File: config.mk
export PLATFORM = ihp-sg13g2
export DESIGN_NAME = ddr3_cmd_arbiter
export DESIGN_NICKNAME = d
export VERILOG_FILES = /design/src/rtl/ddr3_pkg.sv /design/src/rtl/ddr3_cmd_arbiter.sv
export SDC_FILE = /design/constraint.sdc
export NUM_CORES = 1
export LEC_CHECK = 0
export BUFFER_PORTS_ARGS = -buffer_cell sg13g2_buf_1
export CELL_PAD_IN_SITES_DETAIL_PLACEMENT = 0
export CELL_PAD_IN_SITES_GLOBAL_PLACEMENT = 1
export CORE_AREA = 18 18 90 147
export DETAILED_ROUTE_END_ITERATION = 8
export DIE_AREA = 0 0 108 165
export GPL_TIMING_DRIVEN = 0
export HOLD_SLACK_MARGIN = 0.1
export PLACE_DENSITY_LB_ADDON = 0.1
export SETUP_SLACK_MARGIN = 0.2
export SLEW_MARGIN = 5
export SYNTH_ARGS = -nofsm -noshare
export SYNTH_HDL_FRONTEND = slang
export SYNTH_SLANG_ARGS = --single-unit
File: constraint.sdc
create_clock -name clk -period 2 [get_ports clk]
set_input_delay 0.2 -clock clk [delete_from_list [all_inputs] [get_ports clk]]
set_output_delay 0.2 -clock clk [all_outputs]
set_load 0.02 [all_outputs]
File: src/rtl/ddr3_pkg.sv
// Shared definitions for the DDR3 user-port command path:
// command opcodes, arbiter state encoding and default address width.
package ddr3_pkg;

  localparam int ADDR_W_DEF = 26;

  localparam logic [2:0] CMD_WR = 3'b000;
  localparam logic [2:0] CMD_RD = 3'b001;

  typedef enum logic [1:0] {
    ST_IDLE     = 2'd0,
    ST_ISSUE_WR = 2'd1,
    ST_ISSUE_RD = 2'd2,
    ST_ACK      = 2'd3
  } arb_state_e;

endpackage

File: src/rtl/ddr3_cmd_arbiter.sv
// Round-robin arbiter sharing the DDR3 user command port between the write
// and read requesters, with a cap on read bursts in flight.
module ddr3_cmd_arbiter
  import ddr3_pkg::*;
#(
  parameter int ADDR_W     = ADDR_W_DEF,
  parameter int MAX_RD_OUT = 8
) (
  input  logic              clk,
  input  logic              reset_n,
  input  logic              wr_mode,
  input  logic              wr_request,
  input  logic [ADDR_W-1:0] wr_addr,
  output logic              wr_addr_ack,
  input  logic              rd_request,
  input  logic [ADDR_W-1:0] rd_addr,
  output logic              rd_addr_ack,
  input  logic              app_rdy,
  output logic              app_en,
  output logic [2:0]        app_cmd,
  output logic [ADDR_W-1:0] app_addr,
  input  logic              app_rd_data_valid,
  input  logic              app_rd_data_end,
  output logic [3:0]        rd_outstanding,
  output logic              rd_underflow
);

  localparam logic [3:0] MAX_OUT = 4'(MAX_RD_OUT);

  arb_state_e state_r;
  logic       last_rd_r;
  logic       wr_elig_s;
  logic       rd_elig_s;
  logic       grant_rd_s;
  logic       rd_accept_s;
  logic       burst_end_s;

  // Eligibility and round-robin choice, evaluated against registered state
  always_comb begin
    wr_elig_s   = wr_request;
    rd_elig_s   = rd_request && !wr_mode && (rd_outstanding < MAX_OUT);
    rd_accept_s = (state_r == ST_ISSUE_RD) && app_en && app_rdy;
    burst_end_s = app_rd_data_valid && app_rd_data_end;
    if (rd_elig_s && (!wr_elig_s || !last_rd_r)) begin
      grant_rd_s = 1'b1;
    end else begin
      grant_rd_s = 1'b0;
    end
  end

  // Command FSM: grant, hold the command until accepted, then pulse the ack
  always_ff @(posedge clk or negedge reset_n) begin
    if (!reset_n) begin
      state_r     <= ST_IDLE;
      last_rd_r   <= 1'b1;
      app_en      <= 1'b0;
      app_cmd     <= CMD_WR;
      app_addr    <= {ADDR_W{1'b0}};
      wr_addr_ack <= 1'b0;
      rd_addr_ack <= 1'b0;
    end else begin
      case (state_r)
        ST_IDLE: begin
          wr_addr_ack <= 1'b0;
          rd_addr_ack <= 1'b0;
          if (grant_rd_s) begin
            app_en   <= 1'b1;
            app_cmd  <= CMD_RD;
            app_addr <= rd_addr;
            state_r  <= ST_ISSUE_RD;
          end else if (wr_elig_s) begin
            app_en   <= 1'b1;
            app_cmd  <= CMD_WR;
            app_addr <= wr_addr;
            state_r  <= ST_ISSUE_WR;
          end else begin
            state_r  <= ST_IDLE;
          end
        end
        ST_ISSUE_WR: begin
          if (app_en && app_rdy) begin
            app_en      <= 1'b0;
            wr_addr_ack <= 1'b1;
            last_rd_r   <= 1'b0;
            state_r     <= ST_ACK;
          end else begin
            state_r     <= ST_ISSUE_WR;
          end
        end
        ST_ISSUE_RD: begin
          if (app_en && app_rdy) begin
            app_en      <= 1'b0;
            rd_addr_ack <= 1'b1;
            last_rd_r   <= 1'b1;
            state_r     <= ST_ACK;
          end else begin
            state_r     <= ST_ISSUE_RD;
          end
        end
        ST_ACK: begin
          // The requester drops its request on this edge, so nothing is sampled here
          wr_addr_ack <= 1'b0;
          rd_addr_ack <= 1'b0;
          state_r     <= ST_IDLE;
        end
        default: begin
          app_en      <= 1'b0;
          wr_addr_ack <= 1'b0;
          rd_addr_ack <= 1'b0;
          state_r     <= ST_IDLE;
        end
      endcase
    end
  end

  // Reads in flight: accepted commands minus completed bursts; sticky underflow
  always_ff @(posedge clk or negedge reset_n) begin
    if (!reset_n) begin
      rd_outstanding <= 4'd0;
      rd_underflow   <= 1'b0;
    end else begin
      case ({rd_accept_s, burst_end_s})
        2'b10: rd_outstanding <= rd_outstanding + 4'd1;
        2'b01: begin
          if (rd_outstanding == 4'd0) begin
            rd_underflow <= 1'b1;
          end else begin
            rd_outstanding <= rd_outstanding - 4'd1;
          end
        end
        default: rd_outstanding <= rd_outstanding;
      endcase
    end
  end

endmodule

== Word-level counts from Yosys, hierarchy flattened ==
Index checks and enable logic that the tools add are counted.

* Eq/ne operators: 10
* $lt $le $gt $ge: 1
* Reduce and logical (&&, ||, !) cells: 28
* $add $sub $neg: 2
* Multiplexer cells: 20

{| class="wikitable"
|+ Operator list
! cell !! number
|-
| 26-bit 2-to-1 mux || 2
|-
| 2-bit nonzero test || 6
|-
| 2-bit AND reduction || 5
|-
| 1-bit one-hot mux with 2 select lines || 4
|-
| 2-bit one-hot mux with 4 select lines || 1
|-
| 4-bit one-hot mux with 2 select lines || 1
|-
| 1-bit logical AND || 7
|-
| 1-bit 2-to-1 mux || 7
|-
| 2-bit == test (second input constant) || 3
|-
| 3-bit 2-to-1 mux || 2
|-
| 3-bit AND reduction || 2
|-
| 4-bit by 1-bit adder with 4-bit output (second input constant) || 1
|-
| 2-bit by 1-bit == test with 1-bit output (second input constant) || 2
|-
| 4-bit zero test || 1
|-
| 4-bit < comparator (second input constant) || 1
|-
| 2-bit 2-to-1 mux || 2
|-
| 4-bit 2-to-1 mux || 1
|-
| 2-bit by 1-bit inequality test with 1-bit output (second input constant) || 2
|-
| 2-bit inequality test (second input constant) || 2
|-
| 2-bit OR reduction || 2
|-
| 4-bit by 1-bit subtractor with 4-bit output (second input constant) || 1
|-
| 1-bit zero test || 3
|-
| 3-bit inequality test (second input constant) || 1
|-
| 2-bit zero test || 1
|-
| 1-bit logical OR || 1
|}

* Word-level logic and storage cells: 70
* Flip-flop bits (word level): 40

== Longest topological paths before layout ==
Gate-level depths: netlist of run 1.

* Depth after elaboration: 7
* Gate-level depth with buffers: 6
* Gate-level depth less buffers: 4

== Worst setup path after synthesis of run 1 ==
No wires, ideal clock.

* Path kind: reg-to-reg
* Start: reg rd_outstanding[3]
* End: reg app_addr[10]
* Clock period less this slack: 1.008 ns
* Arrival: 0.886 ns
* Buffers on the path: 2
* Stages on the path, launching flop included: 7
* Path slack: 0.992 ns
* Cell sequence: dfrbpq_1 nor2_2 and3_1 buf_8 buf_16 mux2_1 mux2_1

* Cells in the longest elaborated chain, start to end: 6
* Elaborated cells on any way between the ends: 7

{| class="wikitable"
|+ RTL lines
! what !! RTL line !! RTL
|-
| start, declared || ddr3_cmd_arbiter.sv:24 || <nowiki>output logic [3:0] rd_outstanding,</nowiki>
|-
| start signal, assigned || ddr3_cmd_arbiter.sv:123 || <nowiki>2'b10: rd_outstanding <= rd_outstanding + 4'd1;</nowiki>
|-
| start signal, assigned || ddr3_cmd_arbiter.sv:128 || <nowiki>rd_outstanding <= rd_outstanding - 4'd1;</nowiki>
|-
| start signal, assigned || ddr3_cmd_arbiter.sv:131 || <nowiki>default: rd_outstanding <= rd_outstanding;</nowiki>
|-
| 4-bit < comparator (*) || ddr3_cmd_arbiter.sv:41 || <nowiki>rd_elig_s = rd_request && !wr_mode && (rd_outstanding < MAX_OUT);</nowiki>
|-
| 1-bit logical AND (*) || ddr3_cmd_arbiter.sv:41 ||
|-
| 1-bit logical AND (*) || ddr3_cmd_arbiter.sv:44 || <nowiki>if (rd_elig_s && (!wr_elig_s || !last_rd_r)) begin</nowiki>
|-
| 1-bit 2-to-1 mux (*) || ddr3_cmd_arbiter.sv:44 ||
|-
| 2-bit nonzero test (no source line) || n/a ||
|-
| 2-bit AND reduction (no source line) || n/a ||
|-
| end signal, assigned || ddr3_cmd_arbiter.sv:58 || <nowiki>app_addr <= {ADDR_W{1'b0}};</nowiki>
|-
| end signal, assigned || ddr3_cmd_arbiter.sv:69 || <nowiki>app_addr <= rd_addr;</nowiki>
|-
| end signal, assigned || ddr3_cmd_arbiter.sv:74 || <nowiki>app_addr <= wr_addr;</nowiki>
|-
| end, declared || ddr3_cmd_arbiter.sv:21 || <nowiki>output logic [ADDR_W-1:0] app_addr,</nowiki>
|}

Mark *: on every way between the ends. The rest lies on a longest branch, timed or not.
A chain may end at the register's enable or synchronous reset.

== Worst setup path in the final report of run 1 ==
* Start: reg rd_outstanding[3]
* End: reg app_addr[11]

Same word-level chain as after synthesis.

==> results.sh, run 1 <==
export IMPL_hpwl_um=6658
export IMPL_synth_area_leader_cell="dfrbpq_1"
export IMPL_end_kind="flop"
export IMPL_vias_per_cell=5.412
export IMPL_setup_viol=0
export IMPL_stdcell_area_um2=4643
export IMPL_final_setup_worst_slack_ns=0.3540
export IMPL_synthTopCellsByCount="mux2_1, dfrbpq_1, nand2_1"
export IMPL_finalMaxSlewViolations=0
export IMPL_regToRegSetupSlack_ns=0.35
export IMPL_netlist_area_um2=3696
export IMPL_firstDrtPassIters=4
export IMPL_clkSinkCount=38
export IMPL_holdPathStages=3
export IMPL_worst_r2r_cell_count=8
export IMPL_synthTopCellsByArea="dfrbpq_1, mux2_1, mux2_2"
export IMPL_grt_max_degree=9
export IMPL_initial_core_util=0.4143
export IMPL_post_cts_repair_setup_buffers=0
export IMPL_tap_cell_count=0
export IMPL_synth_cell_types=33
export IMPL_drc=0
export IMPL_wire_per_inst_um=27.47
export IMPL_min_to="state_r[1]"
export IMPL_clk_latency_ns=0.23
export IMPL_ys_seq_elements=38
export IMPL_post_place_ws_ns=0.2834
export IMPL_synthFlopType="dfrbpq_1"
export IMPL_num_vias=1575
export IMPL_outcome="finished, final reports clean"
export IMPL_postSynthCellCount=169
export IMPL_hold_buffers=0
export IMPL_fmax_mhz=607.5
export IMPL_track_usage=0.06347
export IMPL_final_nets=351
export IMPL_finalCriticalPeriod_ns=1.646
export IMPL_drv_fanout=0
export IMPL_place_gp_congestion=0.5465
export IMPL_grt_pass1_wl_um=11790
export IMPL_antenna_found_initial=0
export IMPL_worst_hold_path_type="primary input to flop"
export IMPL_fin_skew_ns=0.004337
export IMPL_fillers=527
export IMPL_drt_wl_total_um=7993
export IMPL_grt_pass1_vias=1692
export IMPL_cts_max_path_buffers=2
export IMPL_p_per_area_nw_per_um2=682.7
export IMPL_startpoint_type="flop"
export IMPL_synth_warnings=1
export IMPL_hp_start="rd_request"
export IMPL_place_area_um2=4502
export IMPL_chipWidth_um=108
export IMPL_cp_data_required_time_ns=2.11
export IMPL_areaGrowthSynthToFinish_pct=25.63
export IMPL_fp_dieArea_um2=17820
export IMPL_coreArea_um2=8921
export IMPL_regArea_um2=1862
export IMPL_drtIter0Drc=56
export IMPL_p_leak_uw=0.2915
export IMPL_critPathMaxFanout=8
export IMPL_yosysMostFrequentCell="mux2_1"
export IMPL_fp_dieH_um=165
export IMPL_cts_tree="done"
export IMPL_multi_input_area_um2=1577
export IMPL_rows=33
export IMPL_rsz0062_at_grt="false"
export IMPL_ctsHtreeMaxLevel=3
export IMPL_ctsRootBufferMaster="buf_4"
export IMPL_yosysSeqAreaShare=0.5037
export IMPL_fin_tns_setup_ns=0
export IMPL_maxSlewHeadroom=0.8708
export IMPL_drv_cap=0
export IMPL_io_pins=97
export IMPL_stdcell_count=291
export IMPL_hold_viol_final=0
export IMPL_ctsResizeCount=0
export IMPL_grt_overflow_total=0
export IMPL_drive_above_1_share=0.1065
export IMPL_avgSynthCellArea_um2=21.87
export IMPL_tightestPinTransition_ns=0.3239
export IMPL_cts_buffers=9
export IMPL_dpl_cell_count=280
export IMPL_cp_arrival_ns=1.76
export IMPL_synth_top_area_frac=0.5037
export IMPL_irDropWorstVdd_mv=3.785
export IMPL_clkTransAtPathRegs_ns=0.04
export IMPL_insertedDiodeCount=0
export IMPL_min_period_over_period=0.8230
export IMPL_io_buffers=94
export IMPL_fin_util=0.5204
export IMPL_r2r_end="app_addr[11]"
export IMPL_r2r_start="rd_outstanding[3]"
export IMPL_path_class="flop to flop"
export IMPL_postRouteAntennaNets=0
## metal layers
layer   track usage  vias to the layer above  routed length [um]
Metal5            0                        -                   0
Metal4     0.002239                        0                  89
Metal3      0.08640                       17                3089
Metal2       0.1808                      689                4813
Metal1            -                      869                   -
## kinds of logic (layout without fill, tap and decap cells)
| logic type | Yosys count | count (layout) | synth area share |
|---|---|---|---|
| AOI/OAI and AO/OA | 18 | 18 | 0.05102 |
| DFF | 38 | 38 | 0.5037 |
| buffers and inverters | 16 | 137 | 0.06775 |
| other | 1 | 2 | 0.001964 |
| xor gates and xnor gates | 1 | 1 | 0.003928 |
| muxes | 54 | 54 | 0.2685 |
| and+or+nand+nor | 41 | 41 | 0.1031 |
## final cells by class
type                            count  area share
Inverter                            4    0.004689
Buffer                             12     0.04924
Clock inverter                      2    0.002345
Multi-Input combinational cell    114      0.3396
Sequential cell                    38      0.4009
Clock buffer                        9     0.02814
Timing Repair Buffer              110      0.1719
Tie cell                            2    0.003126
## per-stage QoR
| step | hold slack, ns | total power, uW |
|---|---|---|
| after floorplan | 0.2750 | 2479 |
| after global placement | 0.2720 | 2826 |
| after detailed placement | 0.2771 | 2872 |
| after CTS | 0.2048 | 3211 |
| after global routing | 0.2127 | 3356 |
| final | 0.2060 | 3170 |
## worst max-delay path, cell delays in order, from the launching register on
cell,delay (ns)
dfrbpq_1,0.22
nor2_2,0.08
and3_1,0.15
buf_8,0.08
buf_1,0.27
buf_16,0.16
buf_1,0.22
mux2_1,0.23
mux2_1,0.12
## report_power, final
group | switching, uW | internal, uW
registers | 122 | 1540
logic | 598 | 571
clock network | 170 | 168
## registers in the layout, summed over array words and instances (netlist names)
register	flops
rd_addr_ack	1
app_addr	26
rd_underflow	1
rd_outstanding	4
wr_addr_ack	1
last_rd_r	1
app_cmd	1
app_en	1
state_r	2
## worst max path at each step
stage | depth (start not counted) | to | startpoint
floorplan | 6 | app_addr[10] | rd_outstanding[3]
global placement | 1 | rd_outstanding[2] | reset_n
detailed placement | 9 | app_addr[11] | wr_request
CTS | 8 | app_addr[11] | rd_outstanding[3]
global route | 8 | app_addr[11] | rd_outstanding[3]
finish | 8 | app_addr[11] | rd_outstanding[3]
## cells in the final DEF (no fill, tap or decap), types with 6 or more instances in the layout
| cell | netlist | layout |
|---|---|---|
| buf_1 | 2 | 112 |
| buf_4 | 4 | 13 |
| o21ai_1 | 6 | 6 |
| mux2_2 | 7 | 7 |
| inv_1 | 4 | 6 |
| nor2_1 | 6 | 6 |
| nand2_1 | 10 | 10 |
| dfrbpq_1 | 38 | 38 |
| mux2_1 | 47 | 47 |
Power figures use the tool's default switching activity.
==> inputs of run 2 (changes only) <==
CORE_AREA = 18 18 97 158   (was 18 18 90 147)
DIE_AREA = 0 0 115 176   (was 0 0 108 165)
clock period = 1.4 ns   (was 2 ns; I/O delays follow)
==> run 2 against run 1 <==
Count of clock-buffer cells in the layout stayed put. Via count is 1.9% lower. Total power increased by 46%. Flip-flop and latch count is the same. Core utilization shrank 7.3 points. Worst setup slack got worse by 0.079 ns. Sequential power increased by 43%. Routed wire length rose by 1.7%. Clock power grew 43%. Highest routed layer unchanged.
==> results.sh, run 2 (synthesis results as in run 1) <==
export IMPL_largest_reg_flops=26
export IMPL_drtIter0Drc=71
export IMPL_drt_wl_total_um=8129
export IMPL_critPathMaxFanout=8
export IMPL_worst_hold_path_type="primary input to flop"
export IMPL_grt_max_degree=9
export IMPL_cts_tree="done"
export IMPL_stdcell_area_um2=4797
export IMPL_io_pins=97
export IMPL_crit_path_top_delay_cell="dfrbpq_1"
export IMPL_final_nets=353
export IMPL_irDropWorstVdd_mv=6.171
export IMPL_critPathMaxStageDelay_ns=0.20
export IMPL_io_buffers=94
export IMPL_hold_buffers=0
export IMPL_outcome="finished, final reports clean"
export IMPL_initial_core_util=0.3450
export IMPL_num_vias=1545
export IMPL_rows=36
export IMPL_cts_buffers=9
export IMPL_p_leak_uw=0.3950
export IMPL_startpoint_type="flop"
export IMPL_power_switching_uw=1296
export IMPL_largest_registers="app_addr: 26 flops, rd_outstanding: 4 flops, state_r: 2 flops"
export IMPL_cp_num_buf_inv=4
export IMPL_clk_latency_ns=0.23
export IMPL_coreArea_um2=10710
export IMPL_fp_dieArea_um2=20240
export IMPL_fin_skew_ns=0.003372
export IMPL_p_comb_frac=0.383
export IMPL_path_class="flop to flop"
export IMPL_dpl_cell_count=280
export IMPL_crit_family="buffers and inverters"
export IMPL_vias_per_cell=5.273
export IMPL_cp_arrival_ns=1.24
export IMPL_cp_data_required_time_ns=1.51
export IMPL_hold_viol_final=0
export IMPL_insertedDiodeCount=0
export IMPL_finalCriticalPeriod_ns=1.125
export IMPL_track_usage=0.05809
export IMPL_tightestPinTransition_ns=0.2515
export IMPL_fmax_mhz=889.0
export IMPL_setup_viol=0
export IMPL_power_internal_uw=3343
export IMPL_postRouteAntennaNets=0
export IMPL_areaGrowthSynthToFinish_pct=29.80
export IMPL_rsz0062_at_grt="false"
export IMPL_regMostFlops="app_addr"
export IMPL_post_place_ws_ns=-0.2605
export IMPL_fp_dieH_um=176
export IMPL_finalMaxSlewViolations=0
export IMPL_final_cell_mix="buf_1, mux2_1, dfrbpq_1"
export IMPL_drive_above_1_share=0.1365
export IMPL_stdcell_count=293
export IMPL_final_setup_worst_slack_ns=0.2751
export IMPL_grt_overflow_total=0
export IMPL_p_per_area_nw_per_um2=967.2
export IMPL_crit_path_cell_trace="nand2b_1 > and3_1 > buf_8 > buf_16 > buf_16 > buf_8 > mux2_1 > mux2_1"
export IMPL_clockPowerShare=0.104
export IMPL_place_area_um2=4502
export IMPL_antenna_found_initial=0
export IMPL_drv_fanout=0
export IMPL_drc=0
export IMPL_total_power_uw=4640
export IMPL_drv_cap=0
export IMPL_switching_share=0.2793
export IMPL_maxSlewHeadroom=0.8997
export IMPL_chipWidth_um=115
export IMPL_cts_max_path_buffers=2
export IMPL_place_gp_congestion=0.5477
export IMPL_end_kind="flop"
export IMPL_hpwl_um=6866
export IMPL_final_common_cell="buf_1"
export IMPL_whs_ns=0.1589
export IMPL_firstDrtPassIters=4
export IMPL_clkTransAtPathRegs_ns=0.04
export IMPL_ctsRootBufferMaster="buf_4"
export IMPL_ctsHtreeMaxLevel=3
export IMPL_min_period_over_period=0.8035
export IMPL_clkSinkCount=38
export IMPL_grt_pass1_vias=1745
export IMPL_grt_pass1_wl_um=12250
export IMPL_tap_cell_count=0
export IMPL_wire_per_inst_um=27.74
export IMPL_pwr_share_seq=0.513
[run 2: timing repair]
item	in CTS	in global routing
setup buffers	0	2
gates resized for setup	19	4
pin swaps	1	1
endpoints found under the setup margin	28	13
[run 2: cell type report]
type / count / area [um^2]
Buffer: 12 / 228.6
Clock buffer: 9 / 130.6
Clock inverter: 2 / 10.89
Fill cell: 665 / 5915
Inverter: 4 / 21.77
Multi-Input combinational cell: 114 / 1588
Sequential cell: 38 / 1863
Tie cell: 2 / 14.52
Timing Repair Buffer: 112 / 939.9
[run 2: stage by stage]
stage / TNS (ns) / utilization
floorplan: 0 / -
global placement: 0 / 0.4094
detailed placement: -4.123 / 0.4202
CTS: 0 / 0.4417
global route: 0 / 0.4478
finish: 0 / 0.4478
[run 2: power groups by stage]
stage	logic, uW	clock network, uW	registers [uW]
finish	1780	483	2380
global route	1940	543	2430
floorplan	879	0	2660
CTS	1780	497	2390
global placement	1640	0	2420
detailed placement	1720	0	2390
[run 2: final timing paths]
path / start / to / slack (ns) / depth (start not counted)
worst max register to register: last_rd_r / app_addr[12] / 0.28 / 8
worst min-delay path: rd_request / state_r[1] / 0.16 / 3
min in group asynchronous: reset_n / rd_outstanding[3] / 0.25 / 2
worst max-delay path: last_rd_r / app_addr[12] / 0.28 / 8
worst min register to register: rd_underflow / rd_underflow / 0.28 / 1
max in group asynchronous: reset_n / app_addr[12] / 0.56 / 4
[run 2: layer usage]
metal	share of wire	routed length (um)	track usage
Metal2	0.60	4908	0.1516
Metal3	0.39	3203	0.08644
Metal4	0.0021	17	0
Metal5	0	0	0
[run 2: worst min-delay path, stage by stage]
cell and delay [ns]:
buf_1 0.07, nand3_1 0.07, a22oi_1 0.07
==> inputs of run 3 (changes only) <==
CORE_AREA = 18 18 93 151   (was 18 18 97 158)
DIE_AREA = 0 0 111 169   (was 0 0 115 176)
clock period = 1.06 ns   (was 1.4 ns; I/O delays follow)
==> run 3 against run 2 <==
The run now ends with negative setup slack unresolved. Clock power rose by 43%. Cell area increased by 12%. Sequential power increased by 33%. Critical path type unchanged. Largest power group unchanged.
==> results.sh, run 3 (synthesis results as in run 1) <==
export IMPL_initial_core_util=0.3865
export IMPL_min_period_over_period=1.021
export IMPL_place_area_um2=4540
export IMPL_areaGrowthSynthToFinish_pct=45.51
export IMPL_final_setup_worst_slack_ns=-0.02201
export IMPL_route_metal3_wl_um=3225
export IMPL_irDropWorstVdd_mv=9.760
export IMPL_largest_registers="app_addr: 26 flops, rd_outstanding: 4 flops, state_r: 2 flops"
export IMPL_grt_overflow_total=0
export IMPL_tightestPinTransition_ns=0.2429
export IMPL_dpl_cell_count=281
export IMPL_end_kind="flop"
export IMPL_place_gp_congestion=0.5410
export IMPL_wl_metal2_um=5157
export IMPL_fp_dieArea_um2=18760
export IMPL_tap_cell_count=0
export IMPL_antenna_found_initial=0
export IMPL_path_class="flop to flop"
export IMPL_total_power_uw=6775
export IMPL_coreArea_um2=9562
export IMPL_top_layer="Metal4"
export IMPL_grt_pass1_wl_um=12870
export IMPL_drv_cap=0
export IMPL_wire_per_inst_um=26.42
export IMPL_stdcell_count=319
export IMPL_maxSlewHeadroom=0.9031
export IMPL_cp_arrival_ns=1.19
export IMPL_drive_above_1_share=0.1944
export IMPL_wl_metal4_um=44
export IMPL_ctsRootBufferMaster="buf_4"
export IMPL_startpoint_type="flop"
export IMPL_p_leak_uw=0.3062
export IMPL_final_cell_mix="buf_1, mux2_1, dfrbpq_1"
export IMPL_fin_tns_setup_ns=-0.1678
export IMPL_hold_viol_final=0
export IMPL_fp_dieH_um=169
export IMPL_grt_max_degree=9
export IMPL_finalMaxSlewViolations=0
export IMPL_fin_skew_ns=0.004393
export IMPL_rows=34
export IMPL_fmax_mhz=924.2
export IMPL_firstDrtPassIters=4
export IMPL_outcome="finished, violations left"
export IMPL_startpoint="last_rd_r"
export IMPL_regMostFlops="app_addr"
export IMPL_chipWidth_um=111
export IMPL_final_common_cell="buf_1"
export IMPL_ctsHtreeMaxLevel=3
export IMPL_hpwl_um=6757
export IMPL_hp_start="wr_request"
export IMPL_cts_max_path_buffers=2
export IMPL_finalCriticalPeriod_ns=1.082
export IMPL_largest_reg_flops=26
export IMPL_cp_data_required_time_ns=1.17
export IMPL_insertedDiodeCount=0
export IMPL_postRouteAntennaNets=0
export IMPL_fin_util=0.5624
export IMPL_cts_tree="done"
export IMPL_clk_latency_ns=0.22
export IMPL_clkTransAtPathRegs_ns=0.04
export IMPL_violations="negative setup slack"
export IMPL_track_usage=0.06567
export IMPL_io_pins=97
export IMPL_worst_hold_path_type="primary input to flop"
export IMPL_drt_wl_total_um=8427
export IMPL_cts_buffers=9
export IMPL_drv_fanout=0
export IMPL_io_buffers=94
export IMPL_setup_viol=16
export IMPL_clkSinkCount=38
export IMPL_vias_per_cell=5.138
export IMPL_num_vias=1639
export IMPL_critPathMaxFanout=8
export IMPL_drc=0
export IMPL_stdcell_area_um2=5378
export IMPL_final_nets=375
export IMPL_rsz0062_at_grt="true"
export IMPL_r2r_start="last_rd_r"
export IMPL_p_per_area_nw_per_um2=1260
export IMPL_drtIter0Drc=74
export IMPL_grt_pass1_vias=1837
## run 3: cell count changes in the layout (fill, tap and decap cells not counted), moves of 2 or more
cell / previous run / this run
buf_2: 2 / 8
nand2_2: 0 / 2
nand2_1: 10 / 8
buf_4: 14 / 11
dfrbpq_2: 1 / 5
buf_16: 3 / 12
dfrbpq_1: 37 / 33
buf_1: 107 / 119
## run 3: final timing paths
kind | depth (start not counted) | to | slack, ns
min in group asynchronous | 3 | state_r[1] | 0.34
max in group asynchronous | 4 | app_addr[21] | 0.32
min reg2reg | 1 | rd_underflow | 0.28
max | 8 | app_addr[22] | -0.02
max reg2reg | 8 | app_addr[22] | -0.02
min | 3 | state_r[0] | 0.13
## run 3: repair_timing
item | in CTS | in global routing
endpoints found under the setup margin | 36 | 35
pin swaps | 12 | 5
hold buffers | 1 | 0
endpoints found under the hold margin | 1 | 0
resized for setup | 45 | 10
cloned | 0 | 0
setup buffers | 19 | 3
## run 3: cell type report
cell class              instances  area [um^2]
fillers                       517         4184
multi-input cells             114         1615
tie cells                       2        14.52
clock inverters                 2        10.89
flip-flops and latches         38         1871
repair buffers                134         1363
clock buffers                  13        159.7
inverters                       4        21.77
plain buffers                  12        323.0
## run 3: worst max-delay path, stage by stage (launching register included)
cell and delay (ns):
dfrbpq_1 0.18, nand2b_1 0.08, and3_1 0.15, buf_8 0.08, buf_16 0.07, buf_16 0.07
buf_16 0.07, mux2_1 0.16, mux2_1 0.12
## run 3: routing by layer
layer	track usage	vias up
Metal2	0.1865	699
Metal1	-	928
Metal4	0	0
Metal3	0.08859	12
Metal5	0	-
## run 3: stage by stage
stage | worst slack [ns] | hold WS, ns
floorplan | 0.09792 | 0.2030
global placement | -0.2356 | 0.2738
detailed placement | -0.5663 | 0.2757
CTS | -0.02656 | 0.1167
global route | -0.07373 | 0.1128
finish | -0.02201 | 0.1350
## run 3: where the power goes
group	switching, uW	internal (uW)	total (uW)
clock	330	359	689
sequential	242	2920	3160
combinational	1290	1640	2920
total	1860	4920	6770
